This run uses the IHP SG13G2 PDK with a modified .lib file. The gates' delay, capacitance and power values were changed, so the results differ from those of the original IHP SG13G2. The other PDK files (.lef, .gds, wire RC) are unchanged.

===== src/rtl/cgra_im_loader_pkg.sv =====
// Shared definitions for the instruction-memory loader: FSM encodings and
// header field positions inside a stream word.
package cgra_im_loader_pkg;

  typedef enum logic [2:0] {
    ST_IDLE    = 3'd0,
    ST_ID_DATA = 3'd1,
    ST_IMM_LO  = 3'd2,
    ST_IMM_HI  = 3'd3,
    ST_DRAIN   = 3'd4
  } ld_state_e;

  // Header word layout; the start address occupies the low address bits.
  localparam int UNIT_MSB  = 31;
  localparam int UNIT_LSB  = 28;
  localparam int COUNT_MSB = 27;
  localparam int COUNT_LSB = 16;

  localparam int UNIT_W = UNIT_MSB - UNIT_LSB + 1;
  localparam int CNT_W  = COUNT_MSB - COUNT_LSB + 1;

endpackage


===== src/rtl/cgra_im_loader_hdr.sv =====
// Combinational header decoder: splits a header word into its fields and
// classifies the target unit as ID memory, IMM memory or nonexistent.
module cgra_im_loader_hdr
  import cgra_im_loader_pkg::*;
#(
  parameter int AW      = 8,
  parameter int NUM_ID  = 9,
  parameter int NUM_IMM = 3
) (
  input  logic [31:0]       data_i,
  output logic [UNIT_W-1:0] unit_o,
  output logic [CNT_W-1:0]  count_o,
  output logic [AW-1:0]     start_o,
  output logic              is_id_o,
  output logic              is_imm_o,
  output logic              bad_unit_o
);

  // One extra bit so NUM_ID+NUM_IMM == 16 still fits.
  localparam logic [UNIT_W:0] N_ID  = (UNIT_W+1)'(NUM_ID);
  localparam logic [UNIT_W:0] N_ALL = (UNIT_W+1)'(NUM_ID + NUM_IMM);

  logic [UNIT_W:0] unit_x;
  logic            unused_hdr_bits;

  assign unit_o  = data_i[UNIT_MSB:UNIT_LSB];
  assign count_o = data_i[COUNT_MSB:COUNT_LSB];
  assign start_o = data_i[AW-1:0];
  assign unit_x  = {1'b0, unit_o};

  assign is_id_o    = unit_x < N_ID;
  assign bad_unit_o = unit_x >= N_ALL;
  assign is_imm_o   = !is_id_o && !bad_unit_o;

  // Bits between the start address and the count field carry no meaning.
  assign unused_hdr_bits = ^data_i[COUNT_LSB-1:AW];

endmodule


===== src/rtl/cgra_im_loader.sv =====
// Streams instruction words into the CGRA's ID/IMM instruction memories.
// A header word selects a unit, a start address and an instruction count;
// payload beats follow (one per ID instruction, two per IMM instruction).
module cgra_im_loader
  import cgra_im_loader_pkg::*;
#(
  parameter int D_WIDTH           = 32,
  parameter int I_WIDTH           = 12,
  parameter int I_IMM_WIDTH       = 33,
  parameter int IM_MEM_ADDR_WIDTH = 8,
  parameter int NUM_ID            = 9,
  parameter int NUM_IMM           = 3
) (
  input  logic                         iClk,
  input  logic                         iReset_n,
  input  logic                         iValid,
  input  logic [D_WIDTH-1:0]           iData,
  output logic                         oReady,
  output logic [NUM_IMM+NUM_ID-1:0]    oIM_WriteEnable,
  output logic [IM_MEM_ADDR_WIDTH-1:0] oIM_WriteAddress,
  output logic [I_WIDTH-1:0]           oIM_WriteData,
  output logic [I_IMM_WIDTH-1:0]       oIM_WriteData_IMM,
  output logic                         oBusy,
  output logic                         oDone,
  output logic                         oError
);

  localparam int NW   = NUM_ID + NUM_IMM;
  localparam int AW   = IM_MEM_ADDR_WIDTH;
  localparam int HI_W = I_IMM_WIDTH - D_WIDTH;

  localparam logic [NW-1:0]    WE_ONE  = NW'(1);
  localparam logic [AW-1:0]    ADDR_ONE = AW'(1);
  localparam logic [CNT_W-1:0] CNT_ONE = CNT_W'(1);

  ld_state_e         state_q, state_d;
  logic [CNT_W-1:0]  rem_q, rem_d;
  logic [AW-1:0]     addr_q, addr_d;
  logic [UNIT_W-1:0] unit_q, unit_d;
  logic [D_WIDTH-1:0] lo_q, lo_d;
  logic              err_q, err_d;
  logic              done_q, done_d;
  logic [NW-1:0]     we_q, we_d;
  logic [AW-1:0]     waddr_q, waddr_d;
  logic [I_WIDTH-1:0] wdata_q, wdata_d;
  logic [I_IMM_WIDTH-1:0] wimm_q, wimm_d;

  logic [UNIT_W-1:0] hdr_unit;
  logic [CNT_W-1:0]  hdr_count;
  logic [AW-1:0]     hdr_start;
  logic              hdr_is_id, hdr_is_imm, hdr_bad;
  logic              beat;

  cgra_im_loader_hdr #(
    .AW     (AW),
    .NUM_ID (NUM_ID),
    .NUM_IMM(NUM_IMM)
  ) u_hdr (
    .data_i    (iData[31:0]),
    .unit_o    (hdr_unit),
    .count_o   (hdr_count),
    .start_o   (hdr_start),
    .is_id_o   (hdr_is_id),
    .is_imm_o  (hdr_is_imm),
    .bad_unit_o(hdr_bad)
  );

  // Always ready outside reset, so the stream never backs up.
  assign oReady = iReset_n;
  assign beat   = iValid && oReady;

  assign oIM_WriteEnable   = we_q;
  assign oIM_WriteAddress  = waddr_q;
  assign oIM_WriteData     = wdata_q;
  assign oIM_WriteData_IMM = wimm_q;
  assign oBusy             = state_q != ST_IDLE;
  assign oDone             = done_q;
  assign oError            = err_q;

  // Next-state and registered-output logic; nothing moves without a beat.
  always_comb begin
    state_d = state_q;
    rem_d   = rem_q;
    addr_d  = addr_q;
    unit_d  = unit_q;
    lo_d    = lo_q;
    err_d   = err_q;
    done_d  = 1'b0;
    we_d    = '0;
    waddr_d = waddr_q;
    wdata_d = wdata_q;
    wimm_d  = wimm_q;
    if (beat) begin
      unique case (state_q)
        ST_IDLE: begin
          unit_d = hdr_unit;
          rem_d  = hdr_count;
          addr_d = hdr_start;
          // Every header re-evaluates the flag, so a good one clears it.
          err_d  = hdr_bad;
          if (hdr_count == '0) done_d = 1'b1;
          else if (hdr_bad)    state_d = ST_DRAIN;
          else if (hdr_is_id)  state_d = ST_ID_DATA;
          else if (hdr_is_imm) state_d = ST_IMM_LO;
        end
        ST_ID_DATA: begin
          we_d    = WE_ONE << unit_q;
          waddr_d = addr_q;
          wdata_d = iData[I_WIDTH-1:0];
          addr_d  = addr_q + ADDR_ONE;
          rem_d   = rem_q - CNT_ONE;
          if (rem_q == CNT_ONE) begin
            state_d = ST_IDLE;
            done_d  = 1'b1;
          end
        end
        ST_IMM_LO: begin
          lo_d    = iData;
          state_d = ST_IMM_HI;
        end
        ST_IMM_HI: begin
          we_d    = WE_ONE << unit_q;
          waddr_d = addr_q;
          wimm_d  = {iData[HI_W-1:0], lo_q};
          addr_d  = addr_q + ADDR_ONE;
          rem_d   = rem_q - CNT_ONE;
          if (rem_q == CNT_ONE) begin
            state_d = ST_IDLE;
            done_d  = 1'b1;
          end else begin
            state_d = ST_IMM_LO;
          end
        end
        ST_DRAIN: begin
          rem_d = rem_q - CNT_ONE;
          if (rem_q == CNT_ONE) begin
            state_d = ST_IDLE;
            done_d  = 1'b1;
          end
        end
        default: state_d = ST_IDLE;
      endcase
    end
  end

  // State and output registers; reset abandons any block in flight.
  always_ff @(posedge iClk or negedge iReset_n) begin
    if (!iReset_n) begin
      state_q <= ST_IDLE;
      rem_q   <= '0;
      addr_q  <= '0;
      unit_q  <= '0;
      lo_q    <= '0;
      err_q   <= 1'b0;
      done_q  <= 1'b0;
      we_q    <= '0;
      waddr_q <= '0;
      wdata_q <= '0;
      wimm_q  <= '0;
    end else begin
      state_q <= state_d;
      rem_q   <= rem_d;
      addr_q  <= addr_d;
      unit_q  <= unit_d;
      lo_q    <= lo_d;
      err_q   <= err_d;
      done_q  <= done_d;
      we_q    <= we_d;
      waddr_q <= waddr_d;
      wdata_q <= wdata_d;
      wimm_q  <= wimm_d;
    end
  end

endmodule


===== config.mk =====
export PLATFORM = ihp-sg13g2
export DESIGN_NAME = cgra_im_loader
export DESIGN_NICKNAME = d
export VERILOG_FILES = /design/src/rtl/cgra_im_loader_pkg.sv /design/src/rtl/cgra_im_loader_hdr.sv /design/src/rtl/cgra_im_loader.sv
export SDC_FILE = /design/constraint.sdc
export NUM_CORES = 1
export LEC_CHECK = 0
export BUFFER_PORTS_ARGS = -buffer_cell sg13g2_buf_2
export CORE_MARGIN = 35
export CORE_UTILIZATION = 45
export DETAILED_ROUTE_END_ITERATION = 6
export GPL_TIMING_DRIVEN = 1
export LIB_FILES = /design/modified/sg13g2_stdcell_typ_1p20V_25C.lib
export PLACE_DENSITY_LB_ADDON = 0.05
export SYNTH_ARGS = -nofsm -noshare
export SYNTH_HDL_FRONTEND = slang
export SYNTH_SLANG_ARGS = --single-unit

===== constraint.sdc =====
create_clock -name iClk -period 1.6 [get_ports iClk]
set_input_delay 0.08 -clock iClk [delete_from_list [all_inputs] [get_ports iClk]]
set_output_delay 0.08 -clock iClk [all_outputs]
set_load 0.01 [all_outputs]

===== ihp-sg13g2_excerpts/config.mk =====
# From ihp-sg13g2/config.mk (excerpt)
# A value set with ?= is a default, which the design's own settings replace.
export DONT_USE_CELLS += \
sg13g2_lgcp_1 \
sg13g2_sighold \
sg13g2_slgcp_1 \
sg13g2_dfrbp_2
export MIN_ROUTING_LAYER    ?= Metal2
export MAX_ROUTING_LAYER    ?= Metal5

===== ihp-sg13g2_excerpts/tech.lef =====
# From ihp-sg13g2/lef/sg13g2_tech.lef (excerpt)
LAYER Metal2
  TYPE ROUTING ;
  DIRECTION VERTICAL ;
  PITCH 0.48 ;
  WIDTH 0.20 ;
END Metal2
LAYER Metal3
  TYPE ROUTING ;
  DIRECTION HORIZONTAL ;
  PITCH 0.42 ;
  WIDTH 0.20 ;
END Metal3
LAYER Metal4
  TYPE ROUTING ;
  DIRECTION VERTICAL ;
  PITCH 0.48 ;
  WIDTH 0.20 ;
END Metal4
LAYER Metal5
  TYPE ROUTING ;
  DIRECTION HORIZONTAL ;
  PITCH 0.42 ;
  WIDTH 0.20 ;
END Metal5
# From ihp-sg13g2/lef/sg13g2_stdcell.lef (excerpt)
SITE CoreSite
  CLASS CORE ;
  SIZE 0.48 BY 3.78 ;
END CoreSite

===== ihp-sg13g2_excerpts/setRC.tcl =====
# From ihp-sg13g2/setRC.tcl (excerpt)
# Resistance in kohm and capacitance in pF, per um of wire. Final timing uses extracted values instead.
set_layer_rc -layer Metal2 -resistance 2.53519E-03 -capacitance 1.69121E-04
set_layer_rc -layer Metal3 -resistance 1.54329E-03 -capacitance 1.82832E-04
set_layer_rc -layer Metal4 -resistance 6.31424E-04 -capacitance 1.66454E-04
set_layer_rc -layer Metal5 -resistance 6.84051E-04 -capacitance 8.57431E-05
set_wire_rc -signal -resistance 2.07259E-03 -capacitance 1.73072E-04
set_wire_rc -clock -resistance 2.48603E-03 -capacitance 1.44812E-04

===== ihp-sg13g2_excerpts/modified/cells.lib =====
/* modified .lib (not the original values) */
/* An excerpt, not the whole library; the values are the modified ones that the flow read. Cells:
   for some kinds of gate, the type with the most instances after synthesis. It also covers part of
   the worst setup path after synthesis. Delay tables are given for some arcs of that path, cut to
   the rows and columns near its slews and loads. Where several tables fit an arc's edges, the
   slowest sets its delay; tables that set no delay on this path are left out. The other tables are
   samples, cut to their first index points. Other cells, attributes and tables are omitted. */
/* /design/modified/sg13g2_stdcell_typ_1p20V_25C.lib (modified) */
library (sg13g2_stdcell_typ_1p20V_25C) {
  delay_model : table_lookup;
  capacitive_load_unit (1,pf);
  leakage_power_unit : "1pW";
  time_unit : "1ns";
  voltage_unit : "1V";
  nom_voltage : 1.2;
  power_lut_template (POWER_7x7ds1) {
    variable_1 : input_transition_time;
    variable_2 : total_output_net_capacitance;
  }
  lu_table_template (TIMING_DELAY_7x7ds1) {
    variable_1 : input_net_transition;
    variable_2 : total_output_net_capacitance;
  }
  power_lut_template (passive_POWER_7x1ds1) {
    variable_1 : input_transition_time;
  }
  cell (sg13g2_a21oi_1) {
    area : 9.072;
    cell_leakage_power : 67.5414;
    pin (Y) {
      direction : "output";
      function : "!((A1*A2)+B1)";
      timing () {
        related_pin : "A1";
        timing_sense : negative_unate;
        timing_type : combinational;
        cell_rise (TIMING_DELAY_7x7ds1) {
          index_1 ("0.0186, 0.0966");
          index_2 ("0.001, 0.0234, 0.039");
          values ( \
            "0.0572304, 0.218018, 0.327858", \
            "0.0886303, 0.257618, 0.367975" \
          );
        }
      }
    }
    pin (A1) {
      direction : "input";
      capacitance : 0.0029235;
    }
    pin (A2) {
      direction : "input";
      capacitance : 0.00295801;
    }
    pin (B1) {
      direction : "input";
      capacitance : 0.00279194;
    }
  }
  cell (sg13g2_and2_1) {
    area : 9.072;
    cell_leakage_power : 88.0704;
    pin (X) {
      direction : "output";
      function : "(A*B)";
      timing () {
        related_pin : "A";
        timing_sense : positive_unate;
        timing_type : combinational;
        cell_rise (TIMING_DELAY_7x7ds1) {
          index_1 ("0.0186, 0.0966");
          index_2 ("0.001, 0.0234");
          values ( \
            "0.0735902, 0.149941", \
            "0.109321, 0.186752" \
          );
        }
      }
    }
    pin (A) {
      direction : "input";
      capacitance : 0.0019832;
    }
    pin (B) {
      direction : "input";
      capacitance : 0.00197817;
    }
  }
  cell (sg13g2_buf_1) {
    area : 7.2576;
    cell_leakage_power : 111.42;
    pin (X) {
      direction : "output";
      function : "A";
    }
    pin (A) {
      direction : "input";
      capacitance : 0.0026029;
    }
  }
  cell (sg13g2_buf_4) {
    area : 14.5152;
    pin (X) {
      direction : "output";
      function : "A";
      timing () {
        related_pin : "A";
        timing_sense : positive_unate;
        timing_type : combinational;
        cell_fall (TIMING_DELAY_7x7ds1) {
          index_1 ("0.0186, 0.0966");
          index_2 ("0.001, 0.0936");
          values ( \
            "0.0661913, 0.134245", \
            "0.105836, 0.174958" \
          );
        }
      }
    }
    pin (A) {
      direction : "input";
      capacitance : 0.00425747;
    }
  }
  cell (sg13g2_dfrbpq_1) {
    area : 48.9888;
    cell_leakage_power : 602.409;
    pin (Q) {
      direction : "output";
      function : "IQ";
      timing () {
        related_pin : "CLK";
        timing_sense : non_unate;
        timing_type : rising_edge;
        cell_rise (TIMING_DELAY_7x7ds1) {
          index_1 ("0.0186, 0.0966, 0.174");
          index_2 ("0.001, 0.0234");
          values ( \
            "0.132865, 0.188323", \
            "0.164801, 0.220747", \
            "0.186619, 0.242462" \
          );
        }
      }
    }
    pin (CLK) {
      direction : "input";
      capacitance : 0.00285277;
      internal_power () {
        rise_power (passive_POWER_7x1ds1) {
          index_1 ("0.0186, 0.0966, 0.174");
          values ( \
            "0.0151341, 0.0146049, 0.0146411" \
          );
        }
      }
    }
    pin (D) {
      direction : "input";
      capacitance : 0.00146221;
    }
    pin (RESET_B) {
      direction : "input";
      capacitance : 0.00523926;
    }
    ff (IQ,IQN) {
      clear : "RESET_B'";
      clocked_on : "CLK";
      next_state : "D";
    }
  }
  cell (sg13g2_inv_1) {
    area : 5.4432;
    cell_leakage_power : 45.9923;
    pin (Y) {
      direction : "output";
      function : "!(A)";
      timing () {
        related_pin : "A";
        timing_sense : negative_unate;
        timing_type : combinational;
        cell_rise (TIMING_DELAY_7x7ds1) {
          index_1 ("0.0186, 0.0966");
          index_2 ("0.001, 0.0234, 0.039");
          values ( \
            "0.0316696, 0.130741, 0.197331", \
            "0.0613434, 0.196164, 0.265407" \
          );
        }
      }
    }
    pin (A) {
      direction : "input";
      capacitance : 0.0030395;
    }
  }
  cell (sg13g2_mux2_1) {
    area : 18.144;
    cell_leakage_power : 147.803;
    pin (X) {
      direction : "output";
      function : "(!S*A0)+(S*A1)";
      timing () {
        related_pin : "S";
        timing_sense : negative_unate;
        timing_type : combinational;
        when : "(A0 * !A1)";
        cell_rise (TIMING_DELAY_7x7ds1) {
          index_1 ("0.0186, 0.0966, 0.174");
          index_2 ("0.001, 0.0234, 0.039");
          values ( \
            "0.127118, 0.203284, 0.251336", \
            "0.163749, 0.24003, 0.288097", \
            "0.18653, 0.262782, 0.310762" \
          );
        }
      }
      internal_power () {
        related_pin : "S";
        rise_power (POWER_7x7ds1) {
          index_1 ("0.0186, 0.0966");
          index_2 ("0.001, 0.0234, 0.039");
          values ( \
            "0.0170643, 0.0177799, 0.0178316", \
            "0.0168926, 0.0175719, 0.0176816" \
          );
        }
      }
    }
    pin (A0) {
      direction : "input";
      capacitance : 0.00319763;
    }
    pin (A1) {
      direction : "input";
      capacitance : 0.0033173;
    }
    pin (S) {
      direction : "input";
      capacitance : 0.00580786;
    }
  }
  cell (sg13g2_nand2_1) {
    area : 7.2576;
    cell_leakage_power : 66.6214;
    pin (Y) {
      direction : "output";
      function : "!(A*B)";
      timing () {
        related_pin : "B";
        timing_sense : negative_unate;
        timing_type : combinational;
        cell_fall (TIMING_DELAY_7x7ds1) {
          index_1 ("0.0186, 0.0966");
          index_2 ("0.001, 0.0234");
          values ( \
            "0.04032, 0.147401", \
            "0.0686486, 0.189819" \
          );
        }
      }
    }
    pin (A) {
      direction : "input";
      capacitance : 0.00265506;
    }
    pin (B) {
      direction : "input";
      capacitance : 0.00273987;
    }
  }
  cell (sg13g2_nor2_1) {
    area : 7.2576;
    cell_leakage_power : 72.9727;
    pin (Y) {
      direction : "output";
      function : "!(A+B)";
    }
    pin (A) {
      direction : "input";
      capacitance : 0.00243254;
    }
    pin (B) {
      direction : "input";
      capacitance : 0.00233525;
    }
  }
  cell (sg13g2_nor2b_1) {
    area : 9.072;
    pin (Y) {
      direction : "output";
      function : "!(A+!B_N)";
      timing () {
        related_pin : "B_N";
        timing_sense : positive_unate;
        timing_type : combinational;
        cell_rise (TIMING_DELAY_7x7ds1) {
          index_1 ("0.0966, 0.174");
          index_2 ("0.001, 0.0234");
          values ( \
            "0.169741, 0.381546", \
            "0.204452, 0.416549" \
          );
        }
      }
    }
    pin (A) {
      direction : "input";
      capacitance : 0.00233878;
    }
    pin (B_N) {
      direction : "input";
      capacitance : 0.00181274;
    }
  }
  cell (sg13g2_nor2b_2) {
    area : 12.7008;
    pin (Y) {
      direction : "output";
      function : "!(A+!B_N)";
      timing () {
        related_pin : "B_N";
        timing_sense : positive_unate;
        timing_type : combinational;
        cell_rise (TIMING_DELAY_7x7ds1) {
          index_1 ("0.0186, 0.0966");
          index_2 ("0.001, 0.0468, 0.078");
          values ( \
            "0.126477, 0.344511, 0.489086", \
            "0.1877, 0.405924, 0.550958" \
          );
        }
      }
    }
    pin (A) {
      direction : "input";
      capacitance : 0.00453732;
    }
    pin (B_N) {
      direction : "input";
      capacitance : 0.00214438;
    }
  }
  cell (sg13g2_o21ai_1) {
    area : 9.072;
    cell_leakage_power : 121.574;
    pin (Y) {
      direction : "output";
      function : "!((A1+A2)*B1)";
      timing () {
        related_pin : "A1";
        timing_sense : negative_unate;
        timing_type : combinational;
        cell_rise (TIMING_DELAY_7x7ds1) {
          index_1 ("0.0186, 0.0966");
          index_2 ("0.001, 0.0234, 0.039");
          values ( \
            "0.078873, 0.26388, 0.390561", \
            "0.112511, 0.302118, 0.429133" \
          );
        }
      }
      internal_power () {
        related_pin : "B1";
        rise_power (POWER_7x7ds1) {
          index_1 ("0.0186, 0.0966, 0.174");
          index_2 ("0.001, 0.0234, 0.039");
          values ( \
            "0.00303801, 0.00395928, 0.0039456", \
            "0.00276288, 0.00353588, 0.00360578", \
            "0.00302887, 0.00327638, 0.00352099" \
          );
        }
      }
    }
    pin (A1) {
      direction : "input";
      capacitance : 0.00360756;
    }
    pin (A2) {
      direction : "input";
      capacitance : 0.00357444;
    }
    pin (B1) {
      direction : "input";
      capacitance : 0.0034343;
    }
  }
  cell (sg13g2_or2_1) {
    area : 9.072;
    cell_leakage_power : 119.491;
    pin (X) {
      direction : "output";
      function : "(A+B)";
      timing () {
        related_pin : "A";
        timing_sense : positive_unate;
        timing_type : combinational;
        cell_rise (TIMING_DELAY_7x7ds1) {
          index_1 ("0.0186, 0.0966, 0.174");
          index_2 ("0.001, 0.0234");
          values ( \
            "0.0732767, 0.159043", \
            "0.12159, 0.208036", \
            "0.152746, 0.240323" \
          );
        }
      }
    }
    pin (A) {
      direction : "input";
      capacitance : 0.00237;
    }
    pin (B) {
      direction : "input";
      capacitance : 0.00220524;
    }
  }
}

(results with the modified .lib)
# Cells and area after synthesis, for the excerpt's cell types
# synth_cell_usage
lib_cell,n,total_area_um2
dfrbpq_1,126,6172.6
mux2_1,85,1542.2
o21ai_1,41,372.0
nor2_1,24,174.2
a21oi_1,21,190.5
nand2_1,18,130.6
buf_1,15,108.9
inv_1,11,59.9
or2_1,6,54.4
and2_1,5,45.4
nor2b_1,5,45.4
buf_4,4,58.1
nor2b_2,1,12.7
other types (18),74,832.5
all cells,436,9799.3

# Cell delays on the worst setup path before layout
# No wires, ideal clock.
# synth_launch
kind,register -> register
launch_clk_at_ns,0.0000
# synth_path_arcs
lib_cell,pins,edges,input_transition_ns,load_cap_pF,cell_delay_ns,t_out_ns
dfrbpq_1,CLK to Q,rise to rise,0.0000,0.0044,0.1337,0.1337
buf_4,A to X,rise to rise,0.0258,0.0225,0.0978,0.2316
nor2b_2,B_N to Y,rise to rise,0.0422,0.0104,0.1899,0.4215
nor2b_1,B_N to Y,rise to rise,0.1078,0.0031,0.1943,0.6157
buf_2,A to X,rise to rise,0.0881,0.0200,0.1260,0.7418
nand2_1,B to Y,rise to fall,0.0572,0.0041,0.0700,0.8118
buf_4,A to X,fall to fall,0.0515,0.0465,0.1165,0.9283
buf_4,A to X,fall to fall,0.0532,0.0576,0.1256,1.0540
mux2_1,S to X,fall to rise,0.0616,0.0014,0.1489,1.2028
# synth_capture
arrival_ns,1.2028
required_ns,1.4988
setup_slack_ns,0.2960

(results with the modified .lib)
==> flow_metrics.py <==
metrics = {
    "worst_setup_path": {
        "r2r-end": "rem_q[8]",
        "r2r-start": "rem_q[0]",
        "cp_max_fo": 8,
        "critPathLaunchType": "flip-flop",
        "critical_path_class": "reg -> out",
        "worstPathRequired_ps": 1520,
        "cp.arrival_ps": 1390,
        "reg2reg_slack_ps": 160,
        "reg2reg_depth": 5,
        "end_kind": "output pin",
    },
    "cts": {
        "cts_buffers": 49,
        "clk_path_buf_depth": 3,
        "cts-root-buf": "buf_8",
        "clk_latency_ps": 410,
        "cts_tree": "done",
        "path_clk_slew_ps": 30,
        "cts_sinks": 126,
        "ctsHtreeMaxLevel": 5,
    },
    "yosys": {
        "netlist_top_cells_area": "dfrbpq_1 (63%), mux2_1 (16%), o21ai_1 (3.8%)",
        "synth_seq_area_share_pct": 63.0,
        "yosysMostFrequentCell": "dfrbpq_1",
        "synthFlopType": "dfrbpq_1",
        "synth-seq-cells": 126,
        "synth_top_cell_by_area": "dfrbpq_1",
        "avgSynthCellArea_sq_um": 22.5,
        "ys_top_cells_by_count": "dfrbpq_1 (126), mux2_1 (85), o21ai_1 (41), nor2_1 (24), a21oi_1 (21)",
        "synth_area_sq_um": 9800,
        "synth_cells": 436,
        "synth_top_area_share_pct": 63.0,
        "synth.distinct_cells": 31,
        "syn-num-nets": 471,
        "ys.warnings.count": 1,
    },
    "cells_and_area": {
        "nets": 687,
        "area_growth_pct": 32.1,
        "post_route_cells_drive_above_1_share_pct": 26.4,
        "antennaDiodeCount": 0,
        "layoutNonFillerInstCount": 652,
        "stdcell_area_sq_um": 12900,
    },
    "timing": {
        "slew_violations": 0,
        "rsz0062_at_grt": "no",
        "skew_ps": 4.81,
        "setup_ws_ps": 134,
        "worst_pin_slew_ps": 435,
        "max-slew-margin-rel_pct": 82.7,
        "hold_violations": 0,
        "setup_tns_ps": 0,
        "clock.fmax_ghz": 0.682,
        "fin_crit_ps": 1470,
        "fanout_violations": 1,
        "finalSetupViolCount": 0,
        "fin_crit_sh_pct": 91.6,
    },
    "min_path": {
        "hold_class": "in -> async",
    },
    "status": {
        "violations": "max-fanout violations",
        "status": "complete, but fails checks",
    },
    "grt": {
        "grt.overflow.total": 0,
        "grt_pass1_vias": 4237,
        "grt_max_degree": 17,
        "grt_pass1_wl_um": 30400,
        "grtUsageTotal_pct": 5.67,
        "antenna_found_initial": 0,
    },
    "die": {
        "initial_core_util_pct": 46.3,
        "die_area_sq_um": 47300,
        "n_tap_cell": 0,
        "die_y_um": 218,
        "die_w_um": 218,
        "io_pins": 104,
        "coreArea_sq_um": 21200,
        "rows": 38,
    },
    "place": {
        "dp_hpwl_um": 15700,
        "placed_area_sq_um": 10900,
        "gp_congestion": 0.528,
        "dp_cells": 568,
        "port_buffers": 103,
        "pre_cts_ws_ps": 127,
    },
    "job": {
        "drv_cap": 0,
    },
    "drt": {
        "drtAntennaViolNets": 0,
        "vias": 3944,
        "wl_um": 20400,
        "wl_per_cell_um": 31.2,
        "vias_per_cell": 6.05,
        "drc": 0,
        "drt_iter0_drc": 118,
        "first_pass_iters": 4,
    },
    "power": {
        "power.density_nw_per_um2": 1350,
        "power_leakage_nw": 623,
        "ir_drop_mv": 17.9,
    },
}
[flip-flops by register name (all words and copies together) (netlist names)]
register / cells
addr_q: 8
lo_q: 32
oDone: 1
oError: 1
oIM_WriteAddress: 8
oIM_WriteData: 12
oIM_WriteData_IMM: 33
oIM_WriteEnable: 12
rem_q: 12
state_q: 3
unit_q: 4
[area by class of cell]
cell class | instances | area, sq um
Inverter | 12 | 70.8
Timing Repair Buffer | 196 | 1930
Sequential cell | 126 | 6170
Fill cell | 1047 | 8220
Multi-Input combinational cell | 267 | 3250
Clock buffer | 51 | 1520
[metrics by stage]
stage	util [%]	total power [W]	hold WS (ps)
2_1_floorplan	-	0.00944	162
3_3_place_gp	51.4	0.0103	262
3_5_place_dp	51.4	0.0103	262
4_1_cts	61.1	0.0176	77.1
5_1_grt	61.1	0.0180	95.7
6_report	61.1	0.0175	76.8
[critical path: stages (launching register included)]
cell and delay (ps):
dfrbpq_1 190, nor3_2 220, inv_4 110, buf_1 180, buf_2 160, buf_2 110
[report_power, final]
part	internal, W	switching [W]	total [W]
combinational	0.00155	0.000844	0.00240
sequential	0.00753	0.000400	0.00793
clock	0.00595	0.00123	0.00718
total	0.0150	0.00248	0.0175
[repair_timing]
item / 4_1_cts / 5_1_grt
hold endpoints to repair: 68 / 0
hold buffers: 32 / 0
gates resized for setup: 0 / 1
setup buffers: 0 / 1
endpoints found under the setup margin: 0 / 2
[placed cells by master (no fill, tap or decap), types with 2 or more instances in the layout]
master,n
o21ai_1,41
and2_1,5
nor3_2,2
nor4_2,2
nor2b_1,5
nor4_1,7
or3_1,2
buf_1,50
or2_1,6
nand3_1,12
a21oi_1,21
nor2_1,24
buf_16,16
nor3_1,6
mux2_1,85
dfrbpq_1,126
inv_1,11
a22oi_1,8
nand3b_1,3
nand2b_1,5
buf_2,115
nand2_1,18
buf_8,33
a21o_1,6
dlygate4sd3_1,32
nand4_1,4
[metal layers]
| layer | up-vias | global-route usage, % | routed length (um) |
|---|---|---|---|
| Metal1 | 2079 | - | - |
| Metal2 | 1822 | 13.2 | 10600 |
| Metal3 | 43 | 9.73 | 9470 |
| Metal4 | 0 | 0 | 258 |
| Metal5 | - | 0 | 0 |
[cell families (layout without fill, tap and decap cells)]
logic type	Yosys count	after routing	synth area share, %
flops	126	126	63.0
mux	85	85	15.7
compound gates	76	76	7.40
simple gates	106	106	10.0
buf+inv	43	259	3.83
[worst max path at each step]
stage | from | to | slack (ps)
after floorplan | state_q[0] | oIM_WriteData_IMM[10] | 300
after CTS | state_q[0] | oBusy | 30
after detailed placement | rem_q[5] | oDone | 130
after global placement | iReset_n | lo_q[25] | 130
after global routing | state_q[0] | oBusy | 7
final | state_q[0] | oBusy | 130
Power figures use the tool's default switching activity.
